**config.mk**
```make
export PLATFORM = ihp-sg13g2
export DESIGN_NAME = pipe_flush_ctrl
export DESIGN_NICKNAME = d
export VERILOG_FILES = /design/src/rtl/pipe_flush_ctrl.sv
export SDC_FILE = /design/constraint.sdc
export NUM_CORES = 1
export LEC_CHECK = 0
export ABC_AREA = 1
export BUFFER_PORTS_ARGS = -buffer_cell sg13g2_buf_2
export CORE_UTILIZATION = 35
export CTS_BUF_LIST = sg13g2_buf_8
export CTS_CLUSTER_DIAMETER = 100
export DETAILED_ROUTE_END_ITERATION = 8
export PLACE_DENSITY = 0.63
export RECOVER_POWER = 50
export SYNTH_ARGS = -nofsm -noshare
export SYNTH_HDL_FRONTEND = slang
export SYNTH_SLANG_ARGS = --single-unit
```
**constraint.sdc**
```tcl
create_clock -name clk -period 6.2 [get_ports clk]
set_input_delay 0.31 -clock clk [delete_from_list [all_inputs] [get_ports clk]]
set_output_delay 0.31 -clock clk [all_outputs]
set_load 0.01 [all_outputs]
```
**src/rtl/pipe_flush_ctrl.sv**
```systemverilog
// -----------------------------------------------------------------------------
// pipe_flush_ctrl
//
// Fetch-PC generator and per-stage squash controller for a 4-stage front end
// (F, D, E, M). Every cycle it picks the next fetch address from the branch
// predictor's select and the candidate targets. It keeps one squash flag per
// stage. These flags turn wrong-path or stalled slots into bubbles. It also
// counts mispredictions and latches any illegal select code.
//
// Ports
//   clk            in   1   single clock, all state updates on the rising edge
//   rst            in   1   synchronous active-high reset
//   pcmux_sel      in   3   next-PC select:
//                           0 = PC+4, 1 = F-predicted target, 3 = JAL target,
//                           4 = JALR target, 5 = resolved branch target,
//                           2/6/7 = illegal (treated as PC+4)
//   predict_fail   in   1   branch in E mispredicted. It forces select 5.
//   stall          in   1   load-use hazard. It holds F and D.
//   pred_target    in  32   predicted target (select 1)
//   jal_target     in  32   JAL target (select 3)
//   jalr_target    in  32   JALR target (select 4)
//   br_target      in  32   resolved branch target (select 5)
//   pcF            out 32   registered fetch PC
//   killF..killM   out  1   registered squash flags (1 = bubble in that stage)
//   redirect       out  1   one-cycle strobe: pcF was loaded non-sequentially
//   mispredict_cnt out 16   saturating count of predict_fail events
//   illegal_sel    out  1   sticky flag for an illegal select code
// -----------------------------------------------------------------------------
module pipe_flush_ctrl #(
  parameter logic [31:0] RESET_PC = 32'h0000_0000
) (
  input  logic        clk,
  input  logic        rst,
  input  logic [2:0]  pcmux_sel,
  input  logic        predict_fail,
  input  logic        stall,
  input  logic [31:0] pred_target,
  input  logic [31:0] jal_target,
  input  logic [31:0] jalr_target,
  input  logic [31:0] br_target,
  output logic [31:0] pcF,
  output logic        killF,
  output logic        killD,
  output logic        killE,
  output logic        killM,
  output logic        redirect,
  output logic [15:0] mispredict_cnt,
  output logic        illegal_sel
);

  localparam logic [2:0] SEL_SEQ  = 3'd0;
  localparam logic [2:0] SEL_PRED = 3'd1;
  localparam logic [2:0] SEL_JAL  = 3'd3;
  localparam logic [2:0] SEL_JALR = 3'd4;
  localparam logic [2:0] SEL_BR   = 3'd5;

  // Saturating increment. The counter sticks at all-ones and never wraps.
  function automatic logic [15:0] sat_inc16(input logic [15:0] val);
    sat_inc16 = (val == 16'hFFFF) ? val : val + 16'd1;
  endfunction

  // Next-PC mux. Select codes not listed fall back to the sequential PC.
  function automatic logic [31:0] pick_pc(
    input logic [2:0]  sel,
    input logic [31:0] pc_seq,
    input logic [31:0] t_pred,
    input logic [31:0] t_jal,
    input logic [31:0] t_jalr,
    input logic [31:0] t_br
  );
    case (sel)
      SEL_PRED: pick_pc = t_pred;
      SEL_JAL:  pick_pc = t_jal;
      SEL_JALR: pick_pc = t_jalr;
      SEL_BR:   pick_pc = t_br;
      default:  pick_pc = pc_seq;
    endcase
  endfunction

  logic [2:0]  eff_sel;
  logic        sel_illegal;
  logic        force_redirect;
  logic        advance;
  logic        nonseq;
  logic [31:0] pc_next;

  // ---- next-state decode (combinational) ----
  always_comb begin
    // A misprediction always wins. The select is steered to the resolved
    // branch target, whatever the predictor presented.
    eff_sel = predict_fail ? SEL_BR : pcmux_sel;

    // The illegal flag also catches a predict_fail that arrives with a select
    // other than 5. That combination means the predictor and E disagree.
    sel_illegal = (pcmux_sel == 3'd2) || (pcmux_sel == 3'd6) ||
                  (pcmux_sel == 3'd7) ||
                  (predict_fail && (pcmux_sel != SEL_BR));

    // JALR and branch resolution come from later stages. They must land even
    // under a load-use stall, because the stalled instructions are wrong-path.
    force_redirect = (eff_sel == SEL_JALR) || (eff_sel == SEL_BR);
    advance        = !stall || force_redirect;

    nonseq = (eff_sel == SEL_PRED) || (eff_sel == SEL_JAL) ||
             (eff_sel == SEL_JALR) || (eff_sel == SEL_BR);

    pc_next = pick_pc(eff_sel, pcF + 32'd4, pred_target, jal_target,
                      jalr_target, br_target);
  end

  // ---- fetch / squash registers ----
  always_ff @(posedge clk) begin
    if (rst) begin
      pcF            <= RESET_PC;
      killF          <= 1'b1;
      killD          <= 1'b1;
      killE          <= 1'b1;
      killM          <= 1'b1;
      redirect       <= 1'b0;
      mispredict_cnt <= 16'd0;
      illegal_sel    <= 1'b0;
    end else begin
      if (advance) begin
        pcF   <= pc_next;
        killF <= 1'b0;
        // JALR resolves in D, so the instruction fetched behind it is
        // wrong-path. A mispredict resolves in E, so it also squashes the
        // instruction that was in D. Select 1 and select 3 resolve in F and
        // need no squash.
        killD <= killF | (eff_sel == SEL_JALR) | predict_fail;
        killE <= killD | predict_fail;
        killM <= killE;
      end else begin
        // Load-use stall: F and D hold their instructions and a bubble is
        // injected into E.
        killF <= killF;
        killD <= killD;
        killE <= 1'b1;
        killM <= killE;
      end

      redirect <= advance && nonseq;

      if (predict_fail) begin
        mispredict_cnt <= sat_inc16(mispredict_cnt);
      end

      if (sel_illegal) begin
        illegal_sel <= 1'b1;
      end
    end
  end

endmodule
```
**ihp-sg13g2_excerpts/config.mk**
```make
# From ihp-sg13g2/config.mk (excerpt)
# A value set with ?= is a default, which the design's own settings replace.
export DONT_USE_CELLS += \
sg13g2_lgcp_1 \
sg13g2_sighold \
sg13g2_slgcp_1 \
sg13g2_dfrbp_2
export IO_PLACER_V ?= Metal2
export IO_PLACER_H ?= Metal3
export CORE_MARGIN ?= 17.5
export PLACE_DENSITY ?= 0.65
export MIN_ROUTING_LAYER    ?= Metal2
export MAX_ROUTING_LAYER    ?= Metal5
```
**ihp-sg13g2_excerpts/tech.lef**
```lef
# From ihp-sg13g2/lef/sg13g2_tech.lef (excerpt)
LAYER Metal1
  TYPE ROUTING ;
  DIRECTION HORIZONTAL ;
  PITCH 0.42 ;
  WIDTH 0.16 ;
END Metal1
LAYER Metal2
  TYPE ROUTING ;
  DIRECTION VERTICAL ;
  PITCH 0.48 ;
  WIDTH 0.20 ;
END Metal2
LAYER Metal3
  TYPE ROUTING ;
  DIRECTION HORIZONTAL ;
  PITCH 0.42 ;
  WIDTH 0.20 ;
END Metal3
LAYER Metal4
  TYPE ROUTING ;
  DIRECTION VERTICAL ;
  PITCH 0.48 ;
  WIDTH 0.20 ;
END Metal4
LAYER Metal5
  TYPE ROUTING ;
  DIRECTION HORIZONTAL ;
  PITCH 0.42 ;
  WIDTH 0.20 ;
END Metal5
# From ihp-sg13g2/lef/sg13g2_stdcell.lef (excerpt)
SITE CoreSite
  CLASS CORE ;
  SIZE 0.48 BY 3.78 ;
END CoreSite
```
**ihp-sg13g2_excerpts/setRC.tcl**
```tcl
# From ihp-sg13g2/setRC.tcl (excerpt)
# Resistance in kohm and capacitance in pF, per um of wire. Final timing uses extracted values instead.
set_layer_rc -layer Metal2 -resistance 2.53519E-03 -capacitance 1.69121E-04
set_layer_rc -layer Metal3 -resistance 1.54329E-03 -capacitance 1.82832E-04
set_layer_rc -layer Metal4 -resistance 6.31424E-04 -capacitance 1.66454E-04
set_layer_rc -layer Metal5 -resistance 6.84051E-04 -capacitance 8.57431E-05
set_wire_rc -signal -resistance 2.07259E-03 -capacitance 1.73072E-04
set_wire_rc -clock -resistance 2.48603E-03 -capacitance 1.44812E-04
```
**ihp-sg13g2_excerpts/cells.lib**
```liberty
/* An excerpt, not the whole library; the values are those that the flow read. It holds, for a
   selection of cell families, the type with the most total area after synthesis of the first run.
   It also covers part of the worst setup path after synthesis of the first run. Delay tables are
   given for some arcs of that path, cut to the rows and columns near its slews and loads. Further
   tables are examples, with their first few index points only. Everything else is left out. */
/* ihp-sg13g2/lib/sg13g2_stdcell_typ_1p20V_25C.lib */
library (sg13g2_stdcell_typ_1p20V_25C) {
  delay_model : table_lookup;
  capacitive_load_unit (1,pf);
  leakage_power_unit : "1pW";
  time_unit : "1ns";
  voltage_unit : "1V";
  input_threshold_pct_fall : 50;
  input_threshold_pct_rise : 50;
  nom_temperature : 25;
  nom_voltage : 1.2;
  output_threshold_pct_fall : 50;
  output_threshold_pct_rise : 50;
  slew_lower_threshold_pct_fall : 20;
  slew_lower_threshold_pct_rise : 20;
  slew_upper_threshold_pct_fall : 80;
  slew_upper_threshold_pct_rise : 80;
  operating_conditions (sg13g2_stdcell_typ_1p20V_25C) {
    process : 1;
    temperature : 25;
    voltage : 1.2;
  }
  lu_table_template (TIMING_DELAY_7x7ds1) {
    variable_1 : input_net_transition;
    variable_2 : total_output_net_capacitance;
  }
  power_lut_template (passive_POWER_7x1ds1) {
    variable_1 : input_transition_time;
  }
  cell (sg13g2_a21oi_2) {
    area : 14.5152;
    pin (Y) {
      direction : "output";
      function : "!((A1*A2)+B1)";
      timing () {
        related_pin : "A1";
        timing_sense : negative_unate;
        timing_type : combinational;
        cell_rise (TIMING_DELAY_7x7ds1) {
          index_1 ("0.0186, 0.0966");
          index_2 ("0.001, 0.0468");
          values ( \
            "0.0426892, 0.17852", \
            "0.0672979, 0.210893" \
          );
        }
      }
    }
    pin (A1) {
      direction : "input";
      capacitance : 0.00581304;
    }
    pin (A2) {
      direction : "input";
      capacitance : 0.00608028;
    }
    pin (B1) {
      direction : "input";
      capacitance : 0.00564011;
    }
  }
  cell (sg13g2_a221oi_1) {
    area : 14.5152;
    cell_leakage_power : 157.856;
    pin (Y) {
      direction : "output";
      function : "!((A1*A2)+(B1*B2)+C1)";
    }
    pin (A1) {
      direction : "input";
      capacitance : 0.00296655;
    }
    pin (A2) {
      direction : "input";
      capacitance : 0.00300247;
    }
    pin (B1) {
      direction : "input";
      capacitance : 0.00292453;
    }
    pin (B2) {
      direction : "input";
      capacitance : 0.00302059;
    }
    pin (C1) {
      direction : "input";
      capacitance : 0.0028559;
    }
  }
  cell (sg13g2_dfrbpq_1) {
    area : 48.9888;
    cell_leakage_power : 510.516;
    pin (Q) {
      direction : "output";
      function : "IQ";
      timing () {
        related_pin : "CLK";
        timing_sense : non_unate;
        timing_type : rising_edge;
        cell_rise (TIMING_DELAY_7x7ds1) {
          index_1 ("0.0186, 0.0966, 0.174");
          index_2 ("0.0234, 0.039");
          values ( \
            "0.221556, 0.264872", \
            "0.259702, 0.303134", \
            "0.28525, 0.328671" \
          );
        }
      }
    }
    pin (CLK) {
      direction : "input";
      capacitance : 0.00276968;
      internal_power () {
        rise_power (passive_POWER_7x1ds1) {
          index_1 ("0.0186, 0.0966, 0.174");
          values ( \
            "0.0110468, 0.0106605, 0.0106869" \
          );
        }
      }
    }
    pin (D) {
      direction : "input";
      capacitance : 0.00141962;
    }
    pin (RESET_B) {
      direction : "input";
      capacitance : 0.00508666;
    }
    ff (IQ,IQN) {
      clear : "RESET_B'";
      clocked_on : "CLK";
      next_state : "D";
    }
  }
  cell (sg13g2_inv_1) {
    area : 5.4432;
    cell_leakage_power : 63.0032;
    pin (Y) {
      direction : "output";
      function : "!(A)";
    }
    pin (A) {
      direction : "input";
      capacitance : 0.00286745;
    }
  }
  cell (sg13g2_nand2_1) {
    area : 7.2576;
    cell_leakage_power : 81.2456;
    pin (Y) {
      direction : "output";
      function : "!(A*B)";
    }
    pin (A) {
      direction : "input";
      capacitance : 0.00288593;
    }
    pin (B) {
      direction : "input";
      capacitance : 0.00297812;
    }
  }
  cell (sg13g2_nand2_2) {
    area : 10.8864;
    pin (Y) {
      direction : "output";
      function : "!(A*B)";
      timing () {
        related_pin : "B";
        timing_sense : negative_unate;
        timing_type : combinational;
        cell_fall (TIMING_DELAY_7x7ds1) {
          index_1 ("0.0966, 0.174, 0.3294");
          index_2 ("0.001, 0.0468, 0.078");
          values ( \
            "0.0573555, 0.170153, 0.237361", \
            "0.0707263, 0.201703, 0.271956", \
            "0.0874377, 0.253501, 0.332187" \
          );
        }
      }
    }
    pin (A) {
      direction : "input";
      capacitance : 0.00559162;
    }
    pin (B) {
      direction : "input";
      capacitance : 0.00571313;
    }
  }
  cell (sg13g2_nand3_1) {
    area : 9.072;
    pin (Y) {
      direction : "output";
      function : "!(A*B*C)";
      timing () {
        related_pin : "A";
        timing_sense : negative_unate;
        timing_type : combinational;
        cell_fall (TIMING_DELAY_7x7ds1) {
          index_1 ("0.0186, 0.0966, 0.174, 0.3294");
          index_2 ("0.001, 0.0234");
          values ( \
            "0.0439296, 0.180243", \
            "0.0694206, 0.217081", \
            "0.0856332, 0.252329", \
            "0.108146, 0.311207" \
          );
        }
      }
    }
    pin (A) {
      direction : "input";
      capacitance : 0.00287977;
    }
    pin (B) {
      direction : "input";
      capacitance : 0.00300949;
    }
    pin (C) {
      direction : "input";
      capacitance : 0.00297917;
    }
  }
  cell (sg13g2_nor2_1) {
    area : 7.2576;
    cell_leakage_power : 82.9235;
    pin (Y) {
      direction : "output";
      function : "!(A+B)";
    }
    pin (A) {
      direction : "input";
      capacitance : 0.00304068;
    }
    pin (B) {
      direction : "input";
      capacitance : 0.00291906;
    }
  }
  cell (sg13g2_nor3_2) {
    area : 16.3296;
    pin (Y) {
      direction : "output";
      function : "!(A+B+C)";
      timing () {
        related_pin : "C";
        timing_sense : negative_unate;
        timing_type : combinational;
        cell_rise (TIMING_DELAY_7x7ds1) {
          index_1 ("0.0186, 0.0966, 0.174, 0.3294");
          index_2 ("0.001, 0.0468");
          values ( \
            "0.0462979, 0.253526", \
            "0.0695274, 0.282839", \
            "0.0837911, 0.313448", \
            "0.103388, 0.372808" \
          );
        }
      }
    }
    pin (A) {
      direction : "input";
      capacitance : 0.00575969;
    }
    pin (B) {
      direction : "input";
      capacitance : 0.0057518;
    }
    pin (C) {
      direction : "input";
      capacitance : 0.00557185;
    }
  }
}
```
=== Cells and area after synthesis of the first run, for the excerpt's cell types ===
{| class="wikitable"
|+ Instances and area
! cell !! count !! area (µm²)
|-
| dfrbpq_1 || 54 || 2645.4
|-
| nand2_1 || 72 || 522.5
|-
| a221oi_1 || 30 || 435.5
|-
| nand3_1 || 39 || 353.8
|-
| inv_1 || 59 || 321.1
|-
| nor2_1 || 34 || 246.8
|-
| nor3_2 || 5 || 81.6
|-
| a21oi_2 || 1 || 14.5
|-
| nand2_2 || 1 || 10.9
|-
| other types (18) || 183 || 1771.6
|-
| total || 478 || 6403.8
|}

=== Worst setup path after synthesis of the first run, arc by arc ===
OpenSTA, ideal clock, no wires.

* Path type: flip-flop to flip-flop
* Clock arrival at the launching flip-flop: 0.0000 ns

{| class="wikitable"
|+ Arc by arc
! cell !! pins !! edges !! slew at the input (ns) !! fanout !! load capacitance (pF) !! cell delay (ns)
|-
| dfrbpq_1 || CLK to Q || rise to rise || 0.0000 || 4 || 0.0242 || 0.2146
|-
| nand2_2 || B to Y || rise to fall || 0.1062 || 3 || 0.0136 || 0.0907
|-
| nor3_2 || C to Y || fall to rise || 0.0662 || 5 || 0.0140 || 0.1203
|-
| nand4_1 || A to Y || rise to fall || 0.1281 || 4 || 0.0144 || 0.2055
|-
| nor3_2 || C to Y || fall to rise || 0.1993 || 2 || 0.0058 || 0.1118
|-
| nand4_1 || A to Y || rise to fall || 0.0994 || 4 || 0.0140 || 0.1923
|-
| nor3_2 || C to Y || fall to rise || 0.1918 || 5 || 0.0146 || 0.1555
|-
| nand4_1 || A to Y || rise to fall || 0.1480 || 4 || 0.0140 || 0.2093
|-
| nor3_2 || C to Y || fall to rise || 0.1983 || 2 || 0.0058 || 0.1117
|-
| nand4_1 || A to Y || rise to fall || 0.0993 || 4 || 0.0134 || 0.1870
|-
| nor3_2 || C to Y || fall to rise || 0.1855 || 6 || 0.0175 || 0.1691
|-
| nand3_1 || A to Y || rise to fall || 0.1636 || 2 || 0.0058 || 0.1184
|-
| nand2b_1 || B to Y || fall to rise || 0.0947 || 1 || 0.0029 || 0.0586
|-
| nand3_1 || A to Y || rise to fall || 0.0420 || 1 || 0.0059 || 0.0820
|-
| a21oi_2 || A1 to Y || fall to rise || 0.0760 || 1 || 0.0014 || 0.0620
|}

* Arrival: 2.0888 ns
* Data required time: 6.0778 ns
* Path slack: 3.9890 ns

==> results.py, run 1 <==
metrics = {
    "run_status": {
        "outcome": "completed",
    },
    "timing": {
        "rsz0062_at_grt": "no",
        "timing.clock.skew_ps": 3.39,
        "drv_fanout": 0,
        "fin_crit_ps": 2730,
        "hold_ws_ps": 282,
        "relSlewSlack_pct": 85.9,
        "fmax_mhz": 367,
        "finalMaxSlewViolations": 0,
        "hold_viol_final": 0,
        "tightest_slew_ps": 355,
        "period_share_pct": 44.0,
        "tns_ps": 0,
        "setup-violations-final": 0,
    },
    "floorplanning": {
        "core-area_um2": 17800,
        "taps": 0,
        "rows": 35,
        "die_x_um": 170,
        "pin_count": 189,
        "dieArea_um2": 29000,
        "start_util_pct": 35.9,
        "die_h_um": 170,
    },
    "clock_tree": {
        "post-cts-setup-buffers": 0,
        "htreeDepth": 3,
        "holdBufCountCts": 0,
        "clock-sinks": 54,
        "cts_buffers": 9,
        "cts-resized-gates": 0,
        "clk_pin_slew_ps": 30,
        "cts_root_buf": "buf_8",
        "cts_tree": "done",
        "clockBufferDepth": 2,
        "insertion_delay_ps": 180,
    },
    "drt": {
        "wire_per_inst_um": 26.4,
        "drt_iter0_drc": 234,
        "via_per_inst": 5.64,
        "drc": 0,
        "ant_nets": 0,
        "dr.pass1.iters": 4,
        "wl_mm": 19.5,
        "vias": 4153,
    },
    "cells_and_area": {
        "antenna_cells": 0,
        "layout_commonest_cell": "buf_2",
        "final_cell_mix": "135 x buf_2, 90 x buf_1, 72 x nand2_1",
        "area_growth_pct": 35.3,
        "instances_no_fill": 737,
        "stdcell_area_um2": 8670,
        "drive_above_1_share_pct": 20.6,
        "nets": 872,
    },
    "logic_synthesis": {
        "synth.cell_area_um2": 6400,
        "netlist_instances": 478,
        "yosysSeqAreaShare_pct": 41.3,
        "ys_ff_latch": 54,
        "synthDistinctLibCells": 27,
        "yosysWarnings": 1,
        "syn_avg_cell_area_um2": 13.4,
    },
    "place": {
        "placed_cell_area_um2": 8540,
        "dp_hpwl_mm": 16.7,
        "numPlacedInstances": 726,
        "place.gp.congestion": 0.590,
        "io_buffer_count": 188,
    },
    "pwr": {
        "leakage_nw": 598,
        "p_total_w": 0.000818,
        "peakVddDrop_v": 0.00150,
        "power_density_nw_per_um2": 94.4,
    },
    "critical_path": {
        "max_stage_delay_ps": 280,
        "reg2reg_slack_ps": 3470,
        "worstReg2RegEnd": "pcF[31]",
        "cp.required_ps": 6250,
        "path_depth": 14,
        "cp-start-kind": "register",
        "critPathCaptureType": "register",
        "crit_type": "register to register",
        "cp-startpoint": "pcF[3]",
        "cp_max_fo": 6,
        "worst_path_max_delay_cell": "nand4_1",
        "path_cells": "nand2_2, nor3_2, nand4_1, nor3_2, nand4_1, nor3_2, nand4_1, nor3_2, nand4_1, nor3_2, nand3_1, nand2b_1, nand3_1, a21oi_2",
        "path_buf_inv": 0,
        "crit_family": "simple AND/OR/NAND/NOR gates",
        "cpMostUsedCell": "nor3_2",
        "r2r-start": "pcF[3]",
        "worstRegToRegCells": 14,
        "critical_path_arrival_ps": 2780,
    },
    "grt": {
        "grt_usage_pct": 8.87,
        "grt_pass1_vias": 4297,
        "overflow": 0,
        "grt_pass1_wl_mm": 29.1,
        "grt_max_degree": 9,
        "antenna_found_initial": 0,
    },
    "worst_hold_path": {
        "hold_path_class": "register to register",
        "holdPathStages": 1,
        "hold_path_startpoint": "killE",
        "whs_endpoint": "killM",
    },
    "job": {
        "maxCapViolCount": 0,
    },
}
cell usage after synthesis:
master    number  area, µm²
nand2_2        1       10.9
nand2b_1       6       54.4
nor2_1        34        247
dfrbpq_1      54       2650
nand4_1        8       87.1
nor4_1         1       10.9
xor2_1         1       14.5
xnor2_1        2       29.0
inv_1         59        321
a21oi_2        1       14.5
a22oi_1       28        304
buf_4          1       14.5
nor3_2         5       81.6
a21o_1         2       25.4
a21oi_1       42        381
tiehi          1       7.26
and3_1         7       88.9
and4_1         6       87.1
a221oi_1      30        435
nor2b_1        9       81.6
nand3b_1       2       25.4
nand2_1       72        523
buf_1         29        210
nand3_1       39        354
nor3_1        16        145
o21ai_1       21        191
nand2b_2       1       14.5
registers in the layout (all words and copies together) (netlist names):
signal          count
killE               1
killF               1
pcF                32
killD               1
killM               1
redirect            1
illegal_sel         1
mispredict_cnt     16
per-layer routing:
metal   vias up  wire [µm]  track usage, %
Metal1     2184          -               -
Metal2     1879      10600            22.6
Metal3       90       8370            13.8
Metal4        0        469               0
Metal5        -          0               0
how the worst max path moves through the flow:
stage | end | slack (ps)
2_1_floorplan | pcF[31] | 3990
3_3_place_gp | pcF[31] | 3700
3_5_place_dp | pcF[31] | 3500
4_1_cts | pcF[31] | 3460
5_1_grt | pcF[31] | 3110
6_report | pcF[31] | 3470
cell families after synthesis:
logic type,after synthesis,synth area share [%]
XOR/XNOR,3,0.680
AND/OR/NAND/NOR,207,28.3
AO/OA/AOI/OAI,124,21.1
flip-flops,54,41.3
other,1,0.113
buffers and inverters,89,8.53
worst reg2reg max path, stage delays in order (launching register included):
cell and delay (ps):
dfrbpq_1 230, nand2_2 100, nor3_2 160, nand4_1 270
nor3_2 140, nand4_1 230, nor3_2 210, nand4_1 280
nor3_2 130, nand4_1 230, nor3_2 230, nand3_1 150
nand2b_1 80, nand3_1 100, a21oi_2 70
report_power, final:
| group | switching, W | internal (W) |
|---|---|---|
| sequential | 0.0000105 | 0.000493 |
| clock | 0.0000868 | 0.000108 |
| combinational | 0.0000666 | 0.0000523 |
cell type report:
cell class	count	area [µm²]
Inverter	59	321
Timing Repair Buffer	225	1880
Multi-Input combinational cell	334	3210
Fill cell	1152	9180
Tie cell	54	392
Clock buffer	9	212
Sequential cell	54	2650
Clock inverter	2	10.9
stage by stage:
| step | utilization, % | worst slack [ps] |
|---|---|---|
| 3_3_place_gp | 47.8 | 3700 |
| 3_5_place_dp | 47.8 | 3500 |
| 5_1_grt | 48.6 | 3110 |
| 2_1_floorplan | - | 3990 |
| 4_1_cts | 49.1 | 3460 |
| 6_report | 48.6 | 3470 |
No activity file was read; power rests on OpenSTA's default activity.
==> run 2, diff against run 1 <==
Clock period 6.2 ns to 2.8 ns, I/O delays scaled along.
==> run 2 against run 1 <==
Effect of this change:
- combinational power is 120% higher
- global-route usage fell by 0.058 points
- sequential share of layout area is 0.15 points lower
- flip-flop and latch count did not move
- critical path depth increased by 2
- total power rose by 120%
- non-clock buffer count increased by 5
- clock-buffer cell count is the same
- largest cell class unchanged
- largest power group unchanged
==> results.py, run 2 (same netlist as run 1, synthesis figures left out) <==
metrics = {
    "timing": {
        "relSlewSlack_pct": 84.3,
        "timing.clock.skew_ps": 2.19,
        "drv_fanout": 0,
        "tns_ps": 0,
        "fin_crit_ps": 2540,
        "period_share_pct": 90.6,
        "hold_viol_final": 0,
        "fmax_mhz": 394,
        "finalMaxSlewViolations": 0,
        "fin_ws_ps": 263,
        "setup-violations-final": 0,
        "tightest_slew_ps": 394,
    },
    "place": {
        "pre_cts_slack_ps": 182,
        "place.gp.congestion": 0.582,
        "placed_cell_area_um2": 8530,
        "dp_hpwl_mm": 16.6,
        "io_buffer_count": 188,
    },
    "clock_tree": {
        "clockBufferDepth": 2,
        "htreeDepth": 3,
        "insertion_delay_ps": 180,
        "clock-sinks": 54,
        "cts_tree": "done",
        "holdBufCountCts": 0,
        "cts_root_buf": "buf_8",
        "cts_buffers": 9,
        "clk_pin_slew_ps": 30,
    },
    "cells_and_area": {
        "largest_reg_flops": 32,
        "layout_commonest_cell": "buf_2",
        "reg_top3": "pcF (32), mispredict_cnt (16)",
        "final_cell_mix": "135 x buf_2, 94 x buf_1, 72 x nand2_1",
        "nets": 877,
        "drive_above_1_share_pct": 20.6,
        "largest_register": "pcF",
        "post-route-util_pct": 48.8,
        "area_growth_pct": 36.0,
        "stdcell_area_um2": 8710,
        "antenna_cells": 0,
    },
    "grt": {
        "grt_pass1_wl_mm": 28.8,
        "overflow": 0,
        "grt_usage_pct": 8.81,
        "busiest_layer": "Metal2",
        "grtUsagemetal4_pct": 0.142,
        "antenna_found_initial": 0,
        "metal2_usage_pct": 21.7,
        "grt_max_degree": 9,
        "use_metal3_pct": 14.2,
        "grt_pass1_vias": 4243,
    },
    "floorplanning": {
        "start_util_pct": 35.9,
        "die_h_um": 170,
        "taps": 0,
        "dieArea_um2": 29000,
        "die_x_um": 170,
        "pin_count": 189,
        "core-area_um2": 17800,
        "rows": 35,
    },
    "critical_path": {
        "max_stage_delay_ps": 230,
        "cp.required_ps": 2860,
        "path_cells": "nand2_2, nor3_2, nand4_1, buf_2, nor3_2, nand4_1, nor3_2, nand4_1, buf_4, nor3_2, nand4_1, nor3_2, nand3_1, nand2b_1, nand3_1, a21oi_2",
        "critPathCaptureType": "register",
        "cpMostUsedCell": "nor3_2",
        "reg2reg_slack_ps": 260,
        "cp_max_fo": 6,
        "cp-start-kind": "register",
        "worst_path_max_delay_cell": "dfrbpq_1",
        "path_buf_inv": 2,
        "crit_family": "simple AND/OR/NAND/NOR gates",
        "path_depth": 16,
        "r2r-start": "pcF[3]",
        "worstReg2RegEnd": "pcF[31]",
        "worstRegToRegCells": 16,
        "crit_type": "register to register",
        "critical_path_arrival_ps": 2590,
    },
    "worst_hold_path": {
        "hold_path_startpoint": "rst",
        "whs_endpoint": "mispredict_cnt[8]",
        "hold_path_class": "primary input to register",
        "holdPathStages": 2,
    },
    "pwr": {
        "leakage_nw": 595,
        "peakVddDrop_v": 0.00394,
        "power_density_nw_per_um2": 207,
        "p_total_w": 0.00180,
    },
    "drt": {
        "via_per_inst": 5.73,
        "ant_nets": 0,
        "dr.pass1.iters": 5,
        "wire_per_inst_um": 26.2,
        "vias": 4250,
        "drc": 0,
        "wl_mm": 19.4,
        "drt_iter0_drc": 279,
    },
    "job": {
        "maxCapViolCount": 0,
    },
    "run_status": {
        "outcome": "completed",
    },
}
-- run 2: cell count changes in the layout (fill, tap and decap cells not counted), sizes merged --
cell	delta
buf	+5
-- run 2: what timing repair did --
| action | CTS | global route |
|---|---|---|
| setup endpoints to repair | 0 | 6 |
| resized for setup | 0 | 0 |
| setup buffers | 0 | 6 |
-- run 2: where the power goes --
part	internal, W	switching, W
Sequential	0.00109	0.0000228
Combinational	0.000116	0.000148
Clock	0.000239	0.000186
Total	0.00145	0.000356
-- run 2: per-stage QoR --
stage / std cells / hold WS [ps]
after floorplan: 531 / 283
after global placement: 725 / 276
after detailed placement: 725 / 276
after CTS: 736 / 121
after global routing: 742 / 178
final: 742 / 179
-- run 2: worst max path at each step --
stage,startpoint,to,slack (ps)
floorplan,pcF[3],pcF[31],590
global placement,pcF[3],pcF[31],270
detailed placement,pcF[3],pcF[31],180
CTS,pcF[3],pcF[31],170
global route,pcF[3],pcF[31],-50
finish,pcF[3],pcF[31],260
-- run 2: area by class of cell --
cell class,count,area (µm²)
fill,1153,9140
sequential,54,2650
clock buffer,9,212
multi-input combinational,334,3210
timing repair buffer,230,1920
tie,54,392
clock inverter,2,10.9
inverter,59,321
-- run 2: metal layers --
metal   share of wire, %  wire length, µm
Metal2                52            10200
Metal5                 0                0
Metal3                44             8570
Metal4               3.4              654
==> run 3, diff against run 2 <==
Settings changed: ABC_AREA 1 to 0, PLACE_DENSITY 0.63 to 0.61, SETUP_SLACK_MARGIN set to 0.4.
==> run 3 against run 2 <==
Effect of this change:
- synthesized cell count up 17%
- cell count is 9.0% higher
- total power up 4.1%
- maximum frequency is 46% higher
- worst setup slack better by 800 ps
- non-clock buffer count increased by 4
- first-iteration DRC count increased by 7.5%
- clock skew is 0.72 ps higher
- sequential share of layout area is 3.0 points lower
- critical path depth is 10 lower
- hold slack better by 49 ps
- largest cell class unchanged
==> results.py, run 3 <==
metrics = {
    "run_status": {
        "outcome": "completed",
    },
    "floorplanning": {
        "die_h_um": 182,
        "start_util_pct": 35.8,
        "taps": 0,
        "pin_count": 189,
        "core-area_um2": 21000,
        "die_x_um": 182,
        "dieArea_um2": 33000,
        "rows": 38,
    },
    "cells_and_area": {
        "stdcell_area_um2": 9660,
        "drive_above_1_share_pct": 18.3,
        "area_growth_pct": 28.2,
        "antenna_cells": 0,
        "nets": 944,
        "reg_top3": "pcF (32), mispredict_cnt (16)",
        "layout_commonest_cell": "buf_2",
        "final_cell_mix": "134 x buf_2, 100 x buf_1, 56 x nand3_1",
        "largest_register": "pcF",
        "post-route-util_pct": 45.9,
        "largest_reg_flops": 32,
    },
    "grt": {
        "grt_max_degree": 9,
        "antenna_found_initial": 0,
        "grt_pass1_vias": 4972,
        "grt_pass1_wl_mm": 35.8,
        "grt_usage_pct": 9.63,
        "overflow": 0,
    },
    "critical_path": {
        "crit_type": "register to register",
        "worst_path_max_delay_cell": "nor4_2",
        "path_cells": "nand4_1, nor4_2, buf_1, a21oi_1, nor4_1, nor3_1",
        "cp_max_fo": 8,
        "cp-start-kind": "register",
        "cp.required_ps": 2860,
        "critical_path_arrival_ps": 1800,
        "critPathCaptureType": "register",
        "max_stage_delay_ps": 420,
    },
    "pwr": {
        "seqPwrFrac_pct": 60.2,
        "power.switching_w": 0.000407,
        "peakVddDrop_v": 0.00286,
        "clkPwrFrac_pct": 23.1,
        "sw_frac_of_total_pct": 21.7,
        "p_total_w": 0.00188,
        "leakage_nw": 734,
        "power_density_nw_per_um2": 194,
        "internal_power_w": 0.00147,
        "p_comb_share_pct": 16.7,
    },
    "logic_synthesis": {
        "syn_avg_cell_area_um2": 13.5,
        "yosysMostFrequentCell": "nand3_1",
        "netlist.area_leader.share_pct": 35.1,
        "synthDistinctLibCells": 31,
        "yosys_most_used_dff": "dfrbpq_1",
        "synthTopCellsByArea": "dfrbpq_1 35%, nand3_1 6.7%, nor3_1 4.6%, a21oi_1 4.2%, o21ai_1 4.2%",
        "yosysSeqAreaShare_pct": 35.1,
        "netlist_instances": 560,
        "synth_top_cell_by_area": "dfrbpq_1",
        "synth_common_cells": "56 x nand3_1, 54 x dfrbpq_1, 38 x nor3_1",
        "synth.cell_area_um2": 7530,
        "ys_ff_latch": 54,
        "yosysWarnings": 1,
    },
    "clock_tree": {
        "clock-sinks": 54,
        "holdBufCountCts": 0,
        "insertion_delay_ps": 180,
        "htreeDepth": 3,
        "cts_tree": "done",
        "cts_root_buf": "buf_8",
        "clockBufferDepth": 2,
        "post-cts-setup-buffers": 0,
        "cts-resized-gates": 0,
        "clk_pin_slew_ps": 30,
        "cts_buffers": 9,
    },
    "drt": {
        "vias": 5002,
        "wire_per_inst_um": 30.1,
        "drc": 0,
        "ant_nets": 0,
        "drt_iter0_drc": 300,
        "wl_mm": 24.3,
        "via_per_inst": 6.18,
        "dr.pass1.iters": 5,
    },
    "timing": {
        "relSlewSlack_pct": 80.7,
        "timing.clock.skew_ps": 2.91,
        "period_share_pct": 62.1,
        "hold_ws_ps": 228,
        "tns_ps": 0,
        "fmax_mhz": 575,
        "hold_viol_final": 0,
        "setup-violations-final": 0,
        "drv_fanout": 0,
        "fin_crit_ps": 1740,
        "finalMaxSlewViolations": 0,
        "tightest_slew_ps": 485,
        "rsz0062_at_grt": "no",
    },
    "place": {
        "place.gp.congestion": 0.536,
        "dp_hpwl_mm": 20.3,
        "placed_cell_area_um2": 9530,
        "io_buffer_count": 188,
    },
    "worst_hold_path": {
        "hold_path_class": "primary input to register",
    },
    "job": {
        "maxCapViolCount": 0,
    },
}
-- run 3: changes by cell type in the layout (fill, tap and decap cells not counted), sizes merged, moves of 14 or more --
cell   delta
and2     +17
inv      -24
nand2    -39
nand3    +17
nand4    +19
nor3     +18
nor4     +24
o21ai    +14
-- run 3: worst max-delay path: cells and delay by family, from the launching register on --
kind                   cells  cell delay, ps
flip-flops                 1             250
AO/OA/AOI/OAI              1              90
buffers and inverters      1             240
AND/OR/NAND/NOR            4            1030
-- run 3: final cells by class --
| class | count | area (µm²) |
|---|---|---|
| fillers | 1382 | 11400 |
| multi-input cells | 421 | 4270 |
| flip-flops and latches | 54 | 2650 |
| repair buffers | 234 | 1940 |
| tie cells | 54 | 392 |
| clock buffers | 9 | 212 |
| inverters | 35 | 191 |
| clock inverters | 2 | 10.9 |
-- run 3: logic make-up after synthesis --
| family | count (synthesis) | share of synthesized area [%] |
|---|---|---|
| XOR/XNOR | 12 | 2.31 |
| flip-flops | 54 | 35.1 |
| other | 1 | 0.0964 |
| multiplexers | 4 | 0.964 |
| AO/OA/AOI/OAI | 126 | 17.7 |
| buffers and inverters | 84 | 8.17 |
| AND/OR/NAND/NOR | 279 | 35.7 |
-- run 3: per-stage QoR --
stage / worst slack (ps) / instances
after floorplan: 1440 / 613
after CTS: 1080 / 809
final: 1060 / 809
after global routing: 893 / 809
after global placement: 1130 / 798
after detailed placement: 1090 / 798
-- run 3: per-layer routing --
metal / vias to the layer above / global-route usage (%) / share of wire (%) / routed length [µm]
Metal5: - / 0 / 0.016 / 4
Metal4: 2 / 0.285 / 4.6 / 1120
Metal3: 162 / 14.2 / 42 / 10200
Metal2: 2301 / 25.4 / 53 / 13000
Metal1: 2537 / - / - / -
-- run 3: worst paths after layout --
path                                   from          end  slack, ps  cells past startpoint
worst max-delay path                 pcF[3]      pcF[23]       1060                      6
worst max register to register       pcF[3]      pcF[23]       1060                      6
worst min register to register  illegal_sel  illegal_sel        290                      2
worst min-delay path                    rst       pcF[1]        230                      2
-- run 3: power groups by stage --
stage / clock [W] / sequential [W] / combinational [W]
2_1_floorplan: 0 / 0.00114 / 0.000168
3_3_place_gp: 0 / 0.00114 / 0.000316
3_5_place_dp: 0 / 0.00114 / 0.000321
4_1_cts: 0.000448 / 0.00113 / 0.000321
5_1_grt: 0.000475 / 0.00113 / 0.000348
6_report: 0.000435 / 0.00113 / 0.000314
